**config.mk**
```make
export PLATFORM = ihp-sg13g2
export DESIGN_NAME = msh_out_port_arb
export DESIGN_NICKNAME = d
export VERILOG_FILES = /design/src/rtl/msh_out_port_arb.sv
export SDC_FILE = /design/constraint.sdc
export NUM_CORES = 1
export LEC_CHECK = 0
export BUFFER_PORTS_ARGS = -buffer_cell sg13g2_buf_2
export CAP_MARGIN = 20
export CORE_AREA = 18 18 166 169
export DETAILED_ROUTE_END_ITERATION = 8
export DIE_AREA = 0 0 184 187
export PLACE_DENSITY_LB_ADDON = 0.3
export RECOVER_POWER = 25
export SYNTH_ARGS = -nofsm -noshare
export SYNTH_HDL_FRONTEND = slang
export SYNTH_SLANG_ARGS = --single-unit
```
**constraint.sdc**
```tcl
create_clock -name mclk -period 3.8 [get_ports mclk]
set_clock_uncertainty 0.2 [all_clocks]
set_input_delay 0.38 -clock mclk [delete_from_list [all_inputs] [get_ports mclk]]
set_output_delay 0.38 -clock mclk [all_outputs]
set_load 0.01 [all_outputs]
```
**src/rtl/msh_out_port_arb.sv**
```systemverilog
// msh_out_port_arb: round-robin, credit-gated output-port scheduler
// for one outgoing mesh direction of one plane.
//
// Ports:
//   mclk, i_reset_n            clock, async active-low reset
//   i_req_vld  [NUM_REQ]       per-source request valid
//   i_req_data [NUM_REQ*DATA_W] source k at [k*DATA_W +: DATA_W]
//   o_req_gnt  [NUM_REQ]       one-hot combinational grant
//   o_vld, o_data              registered winning message
//   i_crdt_rtn                 one downstream credit returned
//   o_crdt_cnt [CNT_W]         available credits
//   o_crdt_err                 sticky credit-overflow flag
// Optional (MSH_OUT_ARB_PERF_EN): o_stall_cnt [16], i_perf_clr.
module msh_out_port_arb #(
  parameter int NUM_REQ   = 5,
  parameter int DATA_W    = 64,
  parameter int MAX_CRDTS = 8,
  localparam int CNT_W    = $clog2(MAX_CRDTS + 1)
) (
  input  logic                      mclk,
  input  logic                      i_reset_n,
  input  logic [NUM_REQ-1:0]        i_req_vld,
  input  logic [NUM_REQ*DATA_W-1:0] i_req_data,
  output logic [NUM_REQ-1:0]        o_req_gnt,
  output logic                      o_vld,
  output logic [DATA_W-1:0]         o_data,
  input  logic                      i_crdt_rtn,
  output logic [CNT_W-1:0]          o_crdt_cnt,
  output logic                      o_crdt_err
`ifdef MSH_OUT_ARB_PERF_EN
  ,
  output logic [15:0]               o_stall_cnt,
  input  logic                      i_perf_clr
`endif
);

  localparam int PTR_W = (NUM_REQ > 1) ? $clog2(NUM_REQ) : 1;
  localparam logic [CNT_W-1:0] CNT_MAX = CNT_W'(MAX_CRDTS);
  localparam logic [PTR_W-1:0] LAST    = PTR_W'(NUM_REQ - 1);

  logic [PTR_W-1:0]  rr_ptr;
  logic [PTR_W-1:0]  win;
  logic [CNT_W-1:0]  cnt;
  logic              found;
  logic              gnt_any;
  logic [DATA_W-1:0] win_data;
  int                idx;

  // Scan from rr_ptr upward with wrap; first valid wins.
  // Reset low forces the grant off even before state clears.
  always_comb begin
    o_req_gnt = '0;
    win       = '0;
    found     = 1'b0;
    idx       = 0;
    for (int i = 0; i < NUM_REQ; i++) begin
      idx = (int'(rr_ptr) + i) % NUM_REQ;
      if (!found && i_req_vld[idx]) begin
        found = 1'b1;
        win   = PTR_W'(idx);
      end
    end
    gnt_any = found && (cnt != '0) && i_reset_n;
    if (gnt_any) o_req_gnt[win] = 1'b1;
    win_data = i_req_data[int'(win)*DATA_W +: DATA_W];
  end

  always_ff @(posedge mclk or negedge i_reset_n) begin
    if (!i_reset_n) begin
      rr_ptr     <= '0;
      o_vld      <= 1'b0;
      o_data     <= '0;
      cnt        <= CNT_MAX;
      o_crdt_err <= 1'b0;
    end else begin
      o_vld <= gnt_any;
      if (gnt_any) begin
        o_data <= win_data;
        rr_ptr <= (win == LAST) ? '0 : win + 1'b1;
      end
      // Grant and return together cancel out.
      unique case ({gnt_any, i_crdt_rtn})
        2'b10: cnt <= cnt - 1'b1;
        2'b01: begin
          if (cnt == CNT_MAX) o_crdt_err <= 1'b1;
          else                cnt <= cnt + 1'b1;
        end
        default: ;
      endcase
    end
  end

  assign o_crdt_cnt = cnt;

`ifdef MSH_OUT_ARB_PERF_EN
  always_ff @(posedge mclk or negedge i_reset_n) begin
    if (!i_reset_n) begin
      o_stall_cnt <= '0;
    end else if (i_perf_clr) begin
      o_stall_cnt <= '0;
    end else if ((|i_req_vld) && (cnt == '0)
                 && (o_stall_cnt != 16'hFFFF)) begin
      o_stall_cnt <= o_stall_cnt + 16'd1;
    end
  end
`endif

endmodule

```
# Word-level counts from Yosys, hierarchy flattened
# Cells that the tools add are included.
[classes]
add_sub_neg = 7
n_mux = 31
eq_ne = 5
shifts = 1
n_div = 5
magnitude_cmp = 7
n_reduce_logical = 15
[op_table]
columns = ["op", "n"]
rows = [
  ["indexed part select 320 x 10 -> 64 bit", 1],
  ["less-than comparator 32 x 5 -> 1 bit (second input constant)", 5],
  ["modulo 32 x 4 -> 32 bit (second input constant)", 4],
  ["modulo 4 x 4 -> 32 bit (second input constant)", 1],
  ["2-to-1 mux 3 bit", 6],
  ["2-to-1 mux 1 bit", 16],
  ["binary-select mux 1 bit (select 3 bit)", 5],
  ["adder 3 x 2 -> 4 bit (second input constant)", 2],
  ["case mux 4 bit (2 select lines)", 1],
  ["logical AND 1 bit", 7],
  ["2-to-1 mux 5 bit", 1],
  ["adder 3 x 1 -> 4 bit (second input constant)", 1],
  ["adder 3 x 3 -> 4 bit (second input constant)", 1],
  ["adder 4 x 1 -> 4 bit (second input constant)", 1],
  ["equality test 4 bit (second input constant)", 1],
  ["logical NOT 1 bit", 4],
  ["less-than comparator 3 x 4 -> 1 bit (second input constant)", 1],
  ["2-to-1 mux 4 bit", 1],
  ["AND reduction 2 bit", 2],
  ["nonzero test 4 bit", 1],
  ["subtractor 4 x 1 -> 4 bit (second input constant)", 1],
  ["adder 3 x 1 -> 3 bit (second input constant)", 1],
  ["demux 1 bit (select 3 bit)", 1],
  ["equality test 3 bit (second input constant)", 1],
  ["5 further kinds", 5],
]
[word_totals]
elab_cells = 76
reg_bits = 73
out_inout_bits = 75

# Depth between registers and ports, before layout
# Gate-level depths: netlist (run 1).
[logic_depth]
depth_word = 22
mapped_depth = 15

# Worst setup path after synthesis (run 1)
# No wires, ideal clock.
[synth_path]
path_kind = "input to output"
start = "input port i_req_vld[3]"
end = "output port o_req_gnt[1]"
arrival_ns = 1.708
required_ns = 3.220
setup_slack_ns = 1.512
stages = 14
path_cell_list = "buf_8 > mux2_2 > nand2b_1 > a21o_1 > buf_2 > a21o_1 > or4_1 > nand3_1 > buf_8 > inv_4 > and3_1 > buf_4 > buf_8 > and2_1"
[synth_via]
elab_chain_len = 21
elab_cells_between_ends = 41
classes_between = "order compare: 2; mux: 28; reduce/logical: 11"
[synth_rtl]
columns = ["element", "line", "rtl"]
rows = [
  ["start: declaration", "22", "input logic [NUM_REQ-1:0] i_req_vld,"],
  ["binary-select mux 1 bit (select 3 bit)", "58", "if (!found && i_req_vld[idx]) begin"],
  ["2-to-1 mux 1 bit (implied by the code) (2 in a row)", "58", ""],
  ["2-to-1 mux 1 bit", "58", ""],
  ["logical NOT 1 bit", "58", ""],
  ["logical AND 1 bit", "58", ""],
  ["2-to-1 mux 1 bit", "58", ""],
  ["logical NOT 1 bit", "58", ""],
  ["logical AND 1 bit", "58", ""],
  ["(+4 left out)", "-", ""],
  ["logical NOT 1 bit", "58", ""],
  ["logical AND 1 bit", "58", ""],
  ["2-to-1 mux 3 bit", "58", ""],
  ["less-than comparator 3 x 4 -> 1 bit (implied by the code) or >= comparator 3 x 1 -> 1 bit (tied branches)", "64", "if (gnt_any) o_req_gnt[win] = 1'b1;"],
  ["logical AND 1 bit (implied by the code)", "64", ""],
  ["2-to-1 mux 1 bit (implied by the code)", "64", ""],
  ["demux 1 bit (select 3 bit)", "64", ""],
  ["2-to-1 mux 5 bit (*)", "64", ""],
  ["end: declaration", "24", "output logic [NUM_REQ-1:0] o_req_gnt,"],
]
# Every way passes the cells marked *; elsewhere a longest branch is shown, timed or not. The select of a mux whose other input is x is not followed.

# Final worst setup path (run 1)
[layout_path]
start = "register rr_ptr[2]"
end = "output port o_req_gnt[1]"
[layout_via]
elab_chain_len = 22
elab_cells_between_ends = 50
classes_between = "add/sub: 4; div: 5; order compare: 2; mux: 28; reduce/logical: 11"
[layout_rtl]
columns = ["element", "line", "rtl"]
rows = [
  ["start: declaration", "41", "logic [PTR_W-1:0] rr_ptr;"],
  ["start signal: assignment", "79", "rr_ptr <= (win == LAST) ? '0 : win + 1'b1;"],
  ["branches (longest 21 deep; another with modulo 32 x 4 -> 32 bit)", "-", ""],
  ["2-to-1 mux 5 bit (*)", "64", ""],
]
# Mark *: on every way between the ends. The select of a mux whose other input is x is not followed.

==> results of run 1 <==
-- metal layers --
| layer | up-vias | global-route usage, % | wire [um] | share of wire (%) |
|---|---|---|---|---|
| Metal5 | - | 0 | 15 | 0.042 |
| Metal3 | 258 | 21.0 | 15600 | 44 |
| Metal2 | 3073 | 33.4 | 18500 | 52 |
| Metal1 | 3367 | - | - | - |
| Metal4 | 6 | 0.333 | 1450 | 4.1 |
-- cell usage after synthesis --
cell type and number:
a21o_1 6, a21oi_1 43, a21oi_2 1, a221oi_1 37, a22oi_1 44, and2_1 9
and3_1 34, and4_1 1, buf_1 17, buf_16 7, buf_2 11, buf_4 14
buf_8 13, dfrbpq_1 73, inv_1 41, inv_2 1, inv_4 1, mux2_1 66
mux2_2 1, mux4_1 34, nand2_1 104, nand2_2 1, nand2b_1 11, nand2b_2 1
nand3_1 7, nor2_1 12, nor2_2 2, nor2b_1 11, nor2b_2 2, nor3_1 9
nor4_1 2, nor4_2 1, o21ai_1 19, or2_1 3, or3_1 2, or4_1 1
xnor2_1 3, xor2_1 1
-- flip-flops by register name (all words and copies together) (netlist names) --
| register | flops |
|---|---|
| o_crdt_cnt | 4 |
| o_crdt_err | 1 |
| o_data | 64 |
| o_vld | 1 |
| rr_ptr | 3 |
-- through the flow --
stage,power [uW],utilization [%],cell area [um^2]
detailed placement,5610,65.7,14300
floorplan,5050,-,11000
global route,6890,69.2,15000
global placement,5540,65.7,14300
CTS,6530,69.3,15100
finish,6540,69.2,15000
-- path summary, 6_finish.rpt --
| check | endpoint | cells after the start | from | slack, ns |
|---|---|---|---|---|
| hold / removal | o_crdt_err$_DFFE_PN0P_ | 1 | o_crdt_err$_DFFE_PN0P_ | 0.08 |
| setup / recovery | o_req_gnt[1] | 13 | rr_ptr[2]$_DFFE_PN0P_ | 0.68 |
| max in group asynchronous | o_data[31]$_DFFE_PN0P_ | 5 | i_reset_n | 2.30 |
| setup reg to reg | o_data[63]$_DFFE_PN0P_ | 15 | rr_ptr[0]$_DFFE_PN0P_ | 0.78 |
| hold reg to reg | o_crdt_err$_DFFE_PN0P_ | 1 | o_crdt_err$_DFFE_PN0P_ | 0.08 |
| min in group asynchronous | o_data[11]$_DFFE_PN0P_ | 1 | i_reset_n | 0.24 |
-- kinds of logic (layout without fill, tap and decap cells) --
logic type | Yosys count | count (layout) | share of synthesized area [%]
AND/OR/NAND/NOR | 213 | 213 | 17.2
AO/OA/AOI/OAI | 150 | 150 | 15.2
buffers and inverters | 105 | 560 | 11.7
multiplexers | 101 | 101 | 22.8
flip-flops | 73 | 73 | 32.5
XOR/XNOR | 4 | 4 | 0.528
-- layout make-up --
class	instances	area share, %
Inverter	43	1.60
Sequential cell	73	23.8
Clock inverter	7	0.253
Clock buffer	17	4.98
Timing Repair Buffer	493	28.6
Multi-Input combinational cell	468	40.8
-- worst max-delay path, cell delays in order (launching register included) --
cell,delay [ns]
dfrbpq_1,0.20
buf_1,0.16
buf_1,0.19
nor2b_2,0.23
a21o_1,0.15
o21ai_1,0.11
a221oi_1,0.18
o21ai_1,0.09
a221oi_1,0.13
buf_1,0.20
and3_1,0.24
buf_1,0.17
and2_1,0.12
buf_2,0.09
-- report_power, final --
part,switching [uW],internal [uW]
clock network,272,634
registers,140,1610
logic,1820,2070
total,2230,4310
==> reports/metrics.csv, run 1 <==
stage,metric,value,unit
logic_synthesis,"area leader, netlist",dfrbpq_1,
die,initial core utilization,50.7,%
sta,final setup violation count,0,
cts,post-CTS resize count,0,
global_route,vias in the first global route,6847,
run_status,status,"complete, but fails checks",
routing,drt total wl,35500,um
pwr,LEAKAGE,0.533,uW
cts,CTS tree,built,
layout,multi-input logic area,0.00614,mm^2
die,Die Y-Extent,187,um
layout,"commonest non-fill, non-tap cell in the layout",buf_2,
setup_path,type of origin of the critical path,register,
logic_synthesis,Syn Std Cell Area,0.0110,mm^2
sta,max-fanout violation count,1,
logic_synthesis,Synth Register Bits,73,
routing,first drt pass iteration count,4,
layout,Antenna Cells,0,
cts,Root Driver,buf_8,
logic_synthesis,Cells after Synth,646,
layout,final net count,1424,
cts,hold_buf cts,0,
layout,"commonest non-fill, non-tap cells in the layout","buf_2 (397), nand2_1 (104), buf_1 (96)",
sta,count of final hold-check violations,0,
die,Placeable Area,0.0217,mm^2
setup_path,crit path DAT,2.54,ns
routing,Via density,6.09,
global_route,global-route usage over all layers,13.3,%
sta,fin crit share,82.0,%
logic_synthesis,top-area cell type share of the netlist area,32.5,%
placed_design,Place WS,0.871,ns
placed_design,placed insts,1077,
logic_synthesis,largest cells by area after synthesis,"dfrbpq_1 (32%), mux4_1 (12%), mux2_1 (11%)",
cts,setup bufs post-CTS,0,
layout,fillers,1066,
cts,# H-tree levels,4,
routing,DR vias,6704,
routing,number of routed nets with antenna violations,0,
placed_design,port bufs,402,
cts,Worst-path clk slew,0.03,ns
cts,Bufs on Longest Clock Path,2,
die,num tapcells,0,
sta,Slew @ Worst Pin,0.367,ns
setup_path,worst-path fanout max,8,
die,cell row count,39,
sta,RSZ-0062 raised after global routing,no,
logic_synthesis,Post-Syn Nets,974,
logic_synthesis,"Seq/Total Area, Yosys",32.5,%
pwr,worst vdd rail ir drop,0.00608,V
cts,Clock Sinks,73,
sta,Rel. slew slack,85.3,%
global_route,antenna violations before repair,0,
logic_synthesis,Synth warnings,1,
placed_design,Placer Congestion,0.674,
setup_path,WP data required,3.22,ns
layout,area grow syn2layout,36.7,%
die,I/O pin cnt,403,
cts,Clock Latency Late Sink,0.29,ns
sta,worst setup margin,0.683,ns
routing,DRC,0,
routing,initial drt markers,519,
job,Max Cap Viol,0,
sta,setup_tns,0,ns
die,Die Wd,184,um
layout,final std cells w/o fill,1101,
setup_path,Crit. End Element,output port,
sta,Final min period,3.12,ns
logic_synthesis,Mean Syn Cell Area,17.0,um^2
min_path,Hold Path Class,reg -> reg,
cts,total CTS buffers,17,
placed_design,hpwl dp,30500,um
sta,Hold Slack,0.0831,ns
layout,register area,0.00358,mm^2
layout,share of cells above drive strength 1,38.6,%
setup_path,critical path type,reg -> out,
die,Die Area,0.0344,mm^2
sta,Fmax achieved,321,MHz
global_route,largest net degree at the start of global routing,17,
global_route,GRT Residual Overflow,0,
sta,fin. max-slew vios,0,
global_route,global-route wire length before repair,50900,um
pwr,PD cells,435,mW/mm^2
run_status,violated checks,fanout limit,
logic_synthesis,Synth cell types,38,
routing,wire per inst,32.3,um
No activity file was read; power rests on OpenSTA's default activity.
==> run 2: changes to the inputs <==
Settings changed: CORE_AREA 18 18 166 169 to 18 18 179 182, DIE_AREA 0 0 184 187 to 0 0 197 200.
Clock period 3.8 ns to 2.7 ns, I/O delays scaled along.
==> reports/metrics.csv, run 2 (synthesized netlist as in run 1, its figures left out) <==
stage,metric,value,unit,change
job,Max Cap Viol,0,,unchanged
die,Placeable Area,0.0261,mm^2,+20%
layout,Antenna Cells,0,,unchanged
routing,first drt pass iteration count,5,,+1
routing,initial drt markers,487,,-6.2%
global_route,global-route usage over all layers,12.1,%,-1.2 points
cts,Worst-path clk slew,0.03,ns,about the same
sta,final setup violation count,0,,unchanged
sta,max-fanout violation count,1,,unchanged
layout,final net count,1482,,+4.1%
placed_design,Placer Congestion,0.664,,-1.5%
placed_design,port bufs,402,,unchanged
placed_design,Place WS,0.206,ns,-0.665 ns
setup_path,type of origin of the critical path,register,,
die,initial core utilization,42.2,%,-8.4 points
layout,"commonest non-fill, non-tap cells in the layout","buf_2 (376), buf_1 (131), nand2_1 (104)",,
cts,Root Driver,buf_8,,
setup_path,Crit. End Element,output port,,
sta,fin crit share,94.2,%,
layout,"commonest non-fill, non-tap cell in the layout",buf_2,,
pwr,Overall Power,9530,uW,+46%
layout,area grow syn2layout,44.3,%,
die,Die Area,0.0394,mm^2,+15%
global_route,vias in the first global route,7236,,+5.7%
setup_path,WP data required,2.23,ns,-0.99 ns
pwr,worst vdd rail ir drop,0.0100,V,+65%
cts,CTS tree,built,,
run_status,violated checks,fanout limit,,
routing,DRC,0,,unchanged
cts,Clock Sinks,73,,unchanged
routing,DR vias,6982,,+4.1%
sta,Final min period,2.54,ns,
cts,Bufs on Longest Clock Path,2,,unchanged
sta,worst setup margin,0.156,ns,-0.526 ns
die,I/O pin cnt,403,,unchanged
sta,Rel. slew slack,90.1,%,+4.7 points
sta,Fmax achieved,393,MHz,
setup_path,critical path type,reg -> out,,
sta,fin. max-slew vios,0,,unchanged
die,cell row count,43,,+10%
placed_design,hpwl dp,31000,um,+1.6%
pwr,PD cells,600,mW/mm^2,+38%
routing,wire per inst,32.2,um,-0.22%
layout,max reg flops,64,,unchanged
layout,share of cells above drive strength 1,36.2,%,-2.4 points
global_route,global-route wire length before repair,53300,um,+4.9%
min_path,Hold Path Class,in -> reg,,
sta,count of final hold-check violations,0,,unchanged
die,Die Y-Extent,200,um,+7.0%
cts,# H-tree levels,4,,unchanged
layout,utilization after layout,60.9,%,-8.3 points
layout,largest register by flop count,o_data,,
sta,Slew @ Worst Pin,0.249,ns,-0.118 ns
routing,drt total wl,37300,um,+5.0%
cts,Clock Latency Late Sink,0.29,ns,about the same
die,num tapcells,0,,unchanged
routing,Via density,6.02,,-1.1%
sta,setup_tns,0,ns,unchanged
pwr,LEAKAGE,0.761,uW,+43%
run_status,status,"complete, but fails checks",,
sta,Hold Slack,0.0305,ns,-0.0526 ns
die,Die Wd,197,um,+7.1%
setup_path,crit path DAT,2.07,ns,-0.47 ns
global_route,largest net degree at the start of global routing,17,,unchanged
global_route,GRT Residual Overflow,0,,unchanged
global_route,antenna violations before repair,0,,unchanged
setup_path,worst-path fanout max,8,,unchanged
cts,total CTS buffers,17,,unchanged
routing,number of routed nets with antenna violations,0,,unchanged
==> run 2: cell types whose count changed in the layout (fill, tap and decap cells not counted), sizes merged <==
cell         before  now
dlygate4sd3       0   34
buf             510  534
==> run 2: area by class of cell <==
class	instances	area, um^2
fillers	1382	10200
multi-input cells	468	6150
repair buffers	551	5130
flip-flops and latches	73	3580
clock buffers	17	749
inverters	43	243
clock inverters	7	38.1
==> run 2: repair_timing <==
action / CTS / global route
setup buffers: 0 / 10
pin swaps: 0 / 8
resized for setup: 2 / 15
setup endpoints to repair: 2 / 18
hold buffers: 34 / 0
endpoints found under the hold margin: 35 / 0
cloned: 0 / 0
==> run 2: routing by layer <==
| layer | track usage, % | part of all wire, % | wire [um] | vias up |
|---|---|---|---|---|
| Metal5 | 0 | 0.0027 | 1 | - |
| Metal4 | 0.368 | 4.9 | 1840 | 2 |
| Metal3 | 18.3 | 41 | 15500 | 259 |
| Metal2 | 31.5 | 54 | 20000 | 3246 |
| Metal1 | - | - | - | 3475 |
==> run 2: per-stage QoR <==
step                      cell area, um^2  std cells
after global placement              14500       1091
final                               15900       1159
after CTS                           15900       1149
after floorplan                     11000        646
after global routing                15900       1159
after detailed placement            14500       1091
==> run 2: critical path, cell delays in order (launching register included) <==
cell and delay (ns):
dfrbpq_1 0.19, buf_2 0.12, mux2_2 0.22, nand2b_1 0.10, a21o_2 0.17, a221oi_1 0.14
or2_1 0.12, and4_1 0.16, a22oi_1 0.10, buf_1 0.09, buf_2 0.13, nor3_1 0.12
buf_2 0.12
==> run 2: worst paths after layout <==
check | from | end | slack, ns | depth (start not counted)
min in group asynchronous | i_reset_n | o_data[17]$_DFFE_PN0P_ | 0.37 | 2
worst max-delay path | rr_ptr[1]$_DFFE_PN0P_ | o_req_gnt[2] | 0.16 | 12
max in group asynchronous | i_reset_n | o_data[22]$_DFFE_PN0P_ | 0.95 | 6
worst max register to register | rr_ptr[1]$_DFFE_PN0P_ | o_data[41]$_DFFE_PN0P_ | 0.20 | 15
worst min-delay path | i_crdt_rtn | o_crdt_cnt[1]$_DFFE_PN0P_ | 0.03 | 4
worst min register to register | o_crdt_err$_DFFE_PN0P_ | o_crdt_err$_DFFE_PN0P_ | 0.08 | 1
==> run 2: where the power goes <==
part / switching [uW] / internal (uW) / total (uW)
Sequential: 189 / 2260 / 2450
Clock: 378 / 893 / 1270
Combinational: 2620 / 3190 / 5800
==> run 3: changes to the inputs <==
--- a/config.mk
+++ b/config.mk
@@ -11,4 +11,5 @@
 export DETAILED_ROUTE_END_ITERATION = 8
 export DIE_AREA = 0 0 197 200
+export HOLD_SLACK_MARGIN = 0.1
 export PLACE_DENSITY_LB_ADDON = 0.3
 export RECOVER_POWER = 25
==> constraint.sdc (replaced) <==
create_clock -name mclk -period 2.7 [get_ports mclk]
set_clock_uncertainty 0.2 [all_clocks]
set_input_delay 0.135 -clock mclk [delete_from_list [all_inputs] [get_ports mclk]]
set_output_delay 0.135 -clock mclk [all_outputs]
set_load 0.01 [all_outputs]
==> reports/metrics.csv, run 3 (synthesized netlist as in run 1, its figures left out) <==
stage,metric,value,unit,change
sta,final setup violation count,3,,+3
pwr,LEAKAGE,0.614,uW,-19%
pwr,PD cells,512,mW/mm^2,-15%
sta,setup_tns,-0.0758,ns,-0.0758 ns
routing,DRC,0,,unchanged
min_path,Hold Path Class,reg -> reg,,
sta,fin crit share,101,%,+7.0 points
cts,# H-tree levels,4,,unchanged
layout,max reg flops,64,,unchanged
setup_path,crit path DAT,2.68,ns,+0.61 ns
placed_design,hpwl dp,30900,um,-0.27%
die,Die Wd,197,um,unchanged
setup_path,type of origin of the critical path,register,,
die,initial core utilization,42.2,%,unchanged
setup_path,cell mode on critical path,buf_1,,
layout,Finished Cell Area,0.0206,mm^2,+30%
routing,Via density,6.83,,+13%
sta,count of final hold-check violations,0,,unchanged
routing,wire per inst,40.4,um,+25%
global_route,global-route wire length before repair,68900,um,+29%
layout,largest register by flop count,o_data,,
placed_design,Placer Congestion,0.679,,+2.3%
layout,utilization after layout,79.2,%,+18 points
die,I/O pin cnt,403,,unchanged
global_route,antenna violations before repair,0,,unchanged
sta,Final min period,2.73,ns,+0.190 ns
sta,Hold Slack,0.102,ns,+0.0712 ns
sta,worst setup margin,-0.0333,ns,-0.190 ns
cts,Root Driver,buf_8,,
sta,fin. max-slew vios,0,,unchanged
layout,area grow syn2layout,87.6,%,
cts,total CTS buffers,17,,unchanged
placed_design,port bufs,402,,unchanged
setup_path,critical path type,reg -> reg,,
die,Die Y-Extent,200,um,unchanged
global_route,vias in the first global route,8603,,+19%
sta,max-fanout violation count,1,,unchanged
run_status,violated checks,"fanout limit, setup timing",,
cts,Clock Sinks,73,,unchanged
placed_design,placed cell area,0.0145,mm^2,-0.11%
routing,initial drt markers,1280,,+160%
layout,share of cells above drive strength 1,28.5,%,-7.8 points
setup_path,WP data required,2.65,ns,+0.42 ns
die,Placeable Area,0.0261,mm^2,unchanged
setup_path,worst-path fanout max,8,,unchanged
setup_path,CP Cell Sequence,nor2b_2 > mux2_1 > o21ai_1 > buf_1 > a221oi_1 > o21ai_1 > a221oi_1 > buf_1 > buf_2 > buf_1 > mux4_1 > nand2_1 > a22oi_1,,
sta,Slew @ Worst Pin,0.255,ns,+0.00590 ns
cts,Clock Latency Late Sink,0.29,ns,about the same
setup_path,"CP delay by family, top",compound AO/OA/AOI/OAI gates,,
die,num tapcells,0,,unchanged
routing,DR vias,9937,,+42%
cts,CTS tree,built,,
cts,Worst-path clk slew,0.03,ns,about the same
job,Max Cap Viol,0,,unchanged
layout,Antenna Cells,0,,unchanged
setup_path,Slowest cell on crit path,mux4_1,,
run_status,status,"complete, but fails checks",,
global_route,GRT Residual Overflow,0,,unchanged
die,Die Area,0.0394,mm^2,unchanged
setup_path,Crit path largest cell delay,0.29,ns,+0.07 ns
layout,final net count,1778,,+20%
layout,"commonest non-fill, non-tap cell in the layout",buf_2,,
routing,first drt pass iteration count,5,,unchanged
layout,"commonest non-fill, non-tap cells in the layout","buf_2 (370), dlygate4sd3_1 (323), buf_1 (143)",,
die,cell row count,43,,unchanged
sta,Rel. slew slack,89.8,%,-0.24 points
routing,number of routed nets with antenna violations,0,,unchanged
setup_path,Crit. End Element,register,,
pwr,worst vdd rail ir drop,0.0238,V,+140%
global_route,global-route usage over all layers,15.9,%,+3.7 points
setup_path,CP bufs+invs,4,,unchanged
cts,Bufs on Longest Clock Path,2,,unchanged
sta,Fmax achieved,366,MHz,-6.9%
routing,drt total wl,58800,um,+58%
global_route,largest net degree at the start of global routing,17,,unchanged
[run 3: cell count changes in the layout (fill, tap and decap cells not counted), sizes merged]
cell | previous run | this run
dlygate4sd3 | 34 | 323
buf | 534 | 541
[run 3: report_power, final]
part | internal [uW] | switching (uW)
Clock | 893 | 407
Combinational | 3470 | 3260
Sequential | 2260 | 277
Total | 6630 | 3950
[run 3: through the flow]
step / setup slack [ns] / cells / total power [uW]
finish: -0.0333 / 1455 / 10600
global route: -0.112 / 1455 / 10900
CTS: 0.00147 / 1338 / 9740
detailed placement: 0.177 / 1090 / 8150
global placement: 0.238 / 1090 / 8110
floorplan: 0.707 / 646 / 7110
[run 3: worst reg2reg max path, stage by stage (launching register included)]
cell,delay (ns)
dfrbpq_2,0.22
nor2b_2,0.21
mux2_1,0.18
o21ai_1,0.10
buf_1,0.10
a221oi_1,0.21
o21ai_1,0.13
a221oi_1,0.26
buf_1,0.13
buf_2,0.19
buf_1,0.22
mux4_1,0.29
nand2_1,0.06
a22oi_1,0.09
[run 3: repair_timing]
item / in CTS / in global routing
hold endpoints to repair: 71 / 60
pin swaps: 0 / 11
hold buffers: 224 / 100
setup endpoints to repair: 1 / 35
setup buffers: 0 / 18
gates resized for setup: 1 / 15
[run 3: worst paths after layout]
path                                          end              startpoint  depth (start not counted)  slack, ns
setup / recovery           o_data[44]$_DFFE_PN0P_   rr_ptr[0]$_DFFE_PN0P_                         13      -0.03
hold / removal             o_data[63]$_DFFE_PN0P_  o_data[63]$_DFFE_PN0P_                          2       0.10
setup reg to reg           o_data[44]$_DFFE_PN0P_   rr_ptr[0]$_DFFE_PN0P_                         13      -0.03
hold reg to reg            o_data[63]$_DFFE_PN0P_  o_data[63]$_DFFE_PN0P_                          2       0.10
max in group asynchronous  o_data[15]$_DFFE_PN0P_               i_reset_n                          6       0.88
min in group asynchronous  o_data[16]$_DFFE_PN0P_               i_reset_n                          2       0.31
[run 3: area by class of cell]
cell class	count	area, um^2
fill	848	5410
multi-input combinational	468	6140
clock buffer	17	749
inverter	43	241
clock inverter	7	38.1
sequential	73	3580
timing repair buffer	847	9890
[run 3: per-layer routing]
layer | track usage, % | vias up | wire length (um)
Metal5 | 0 | - | 152
Metal4 | 3.09 | 18 | 9850
Metal3 | 21.3 | 1088 | 21600
Metal2 | 42.0 | 4761 | 27200
Metal1 | - | 4070 | -
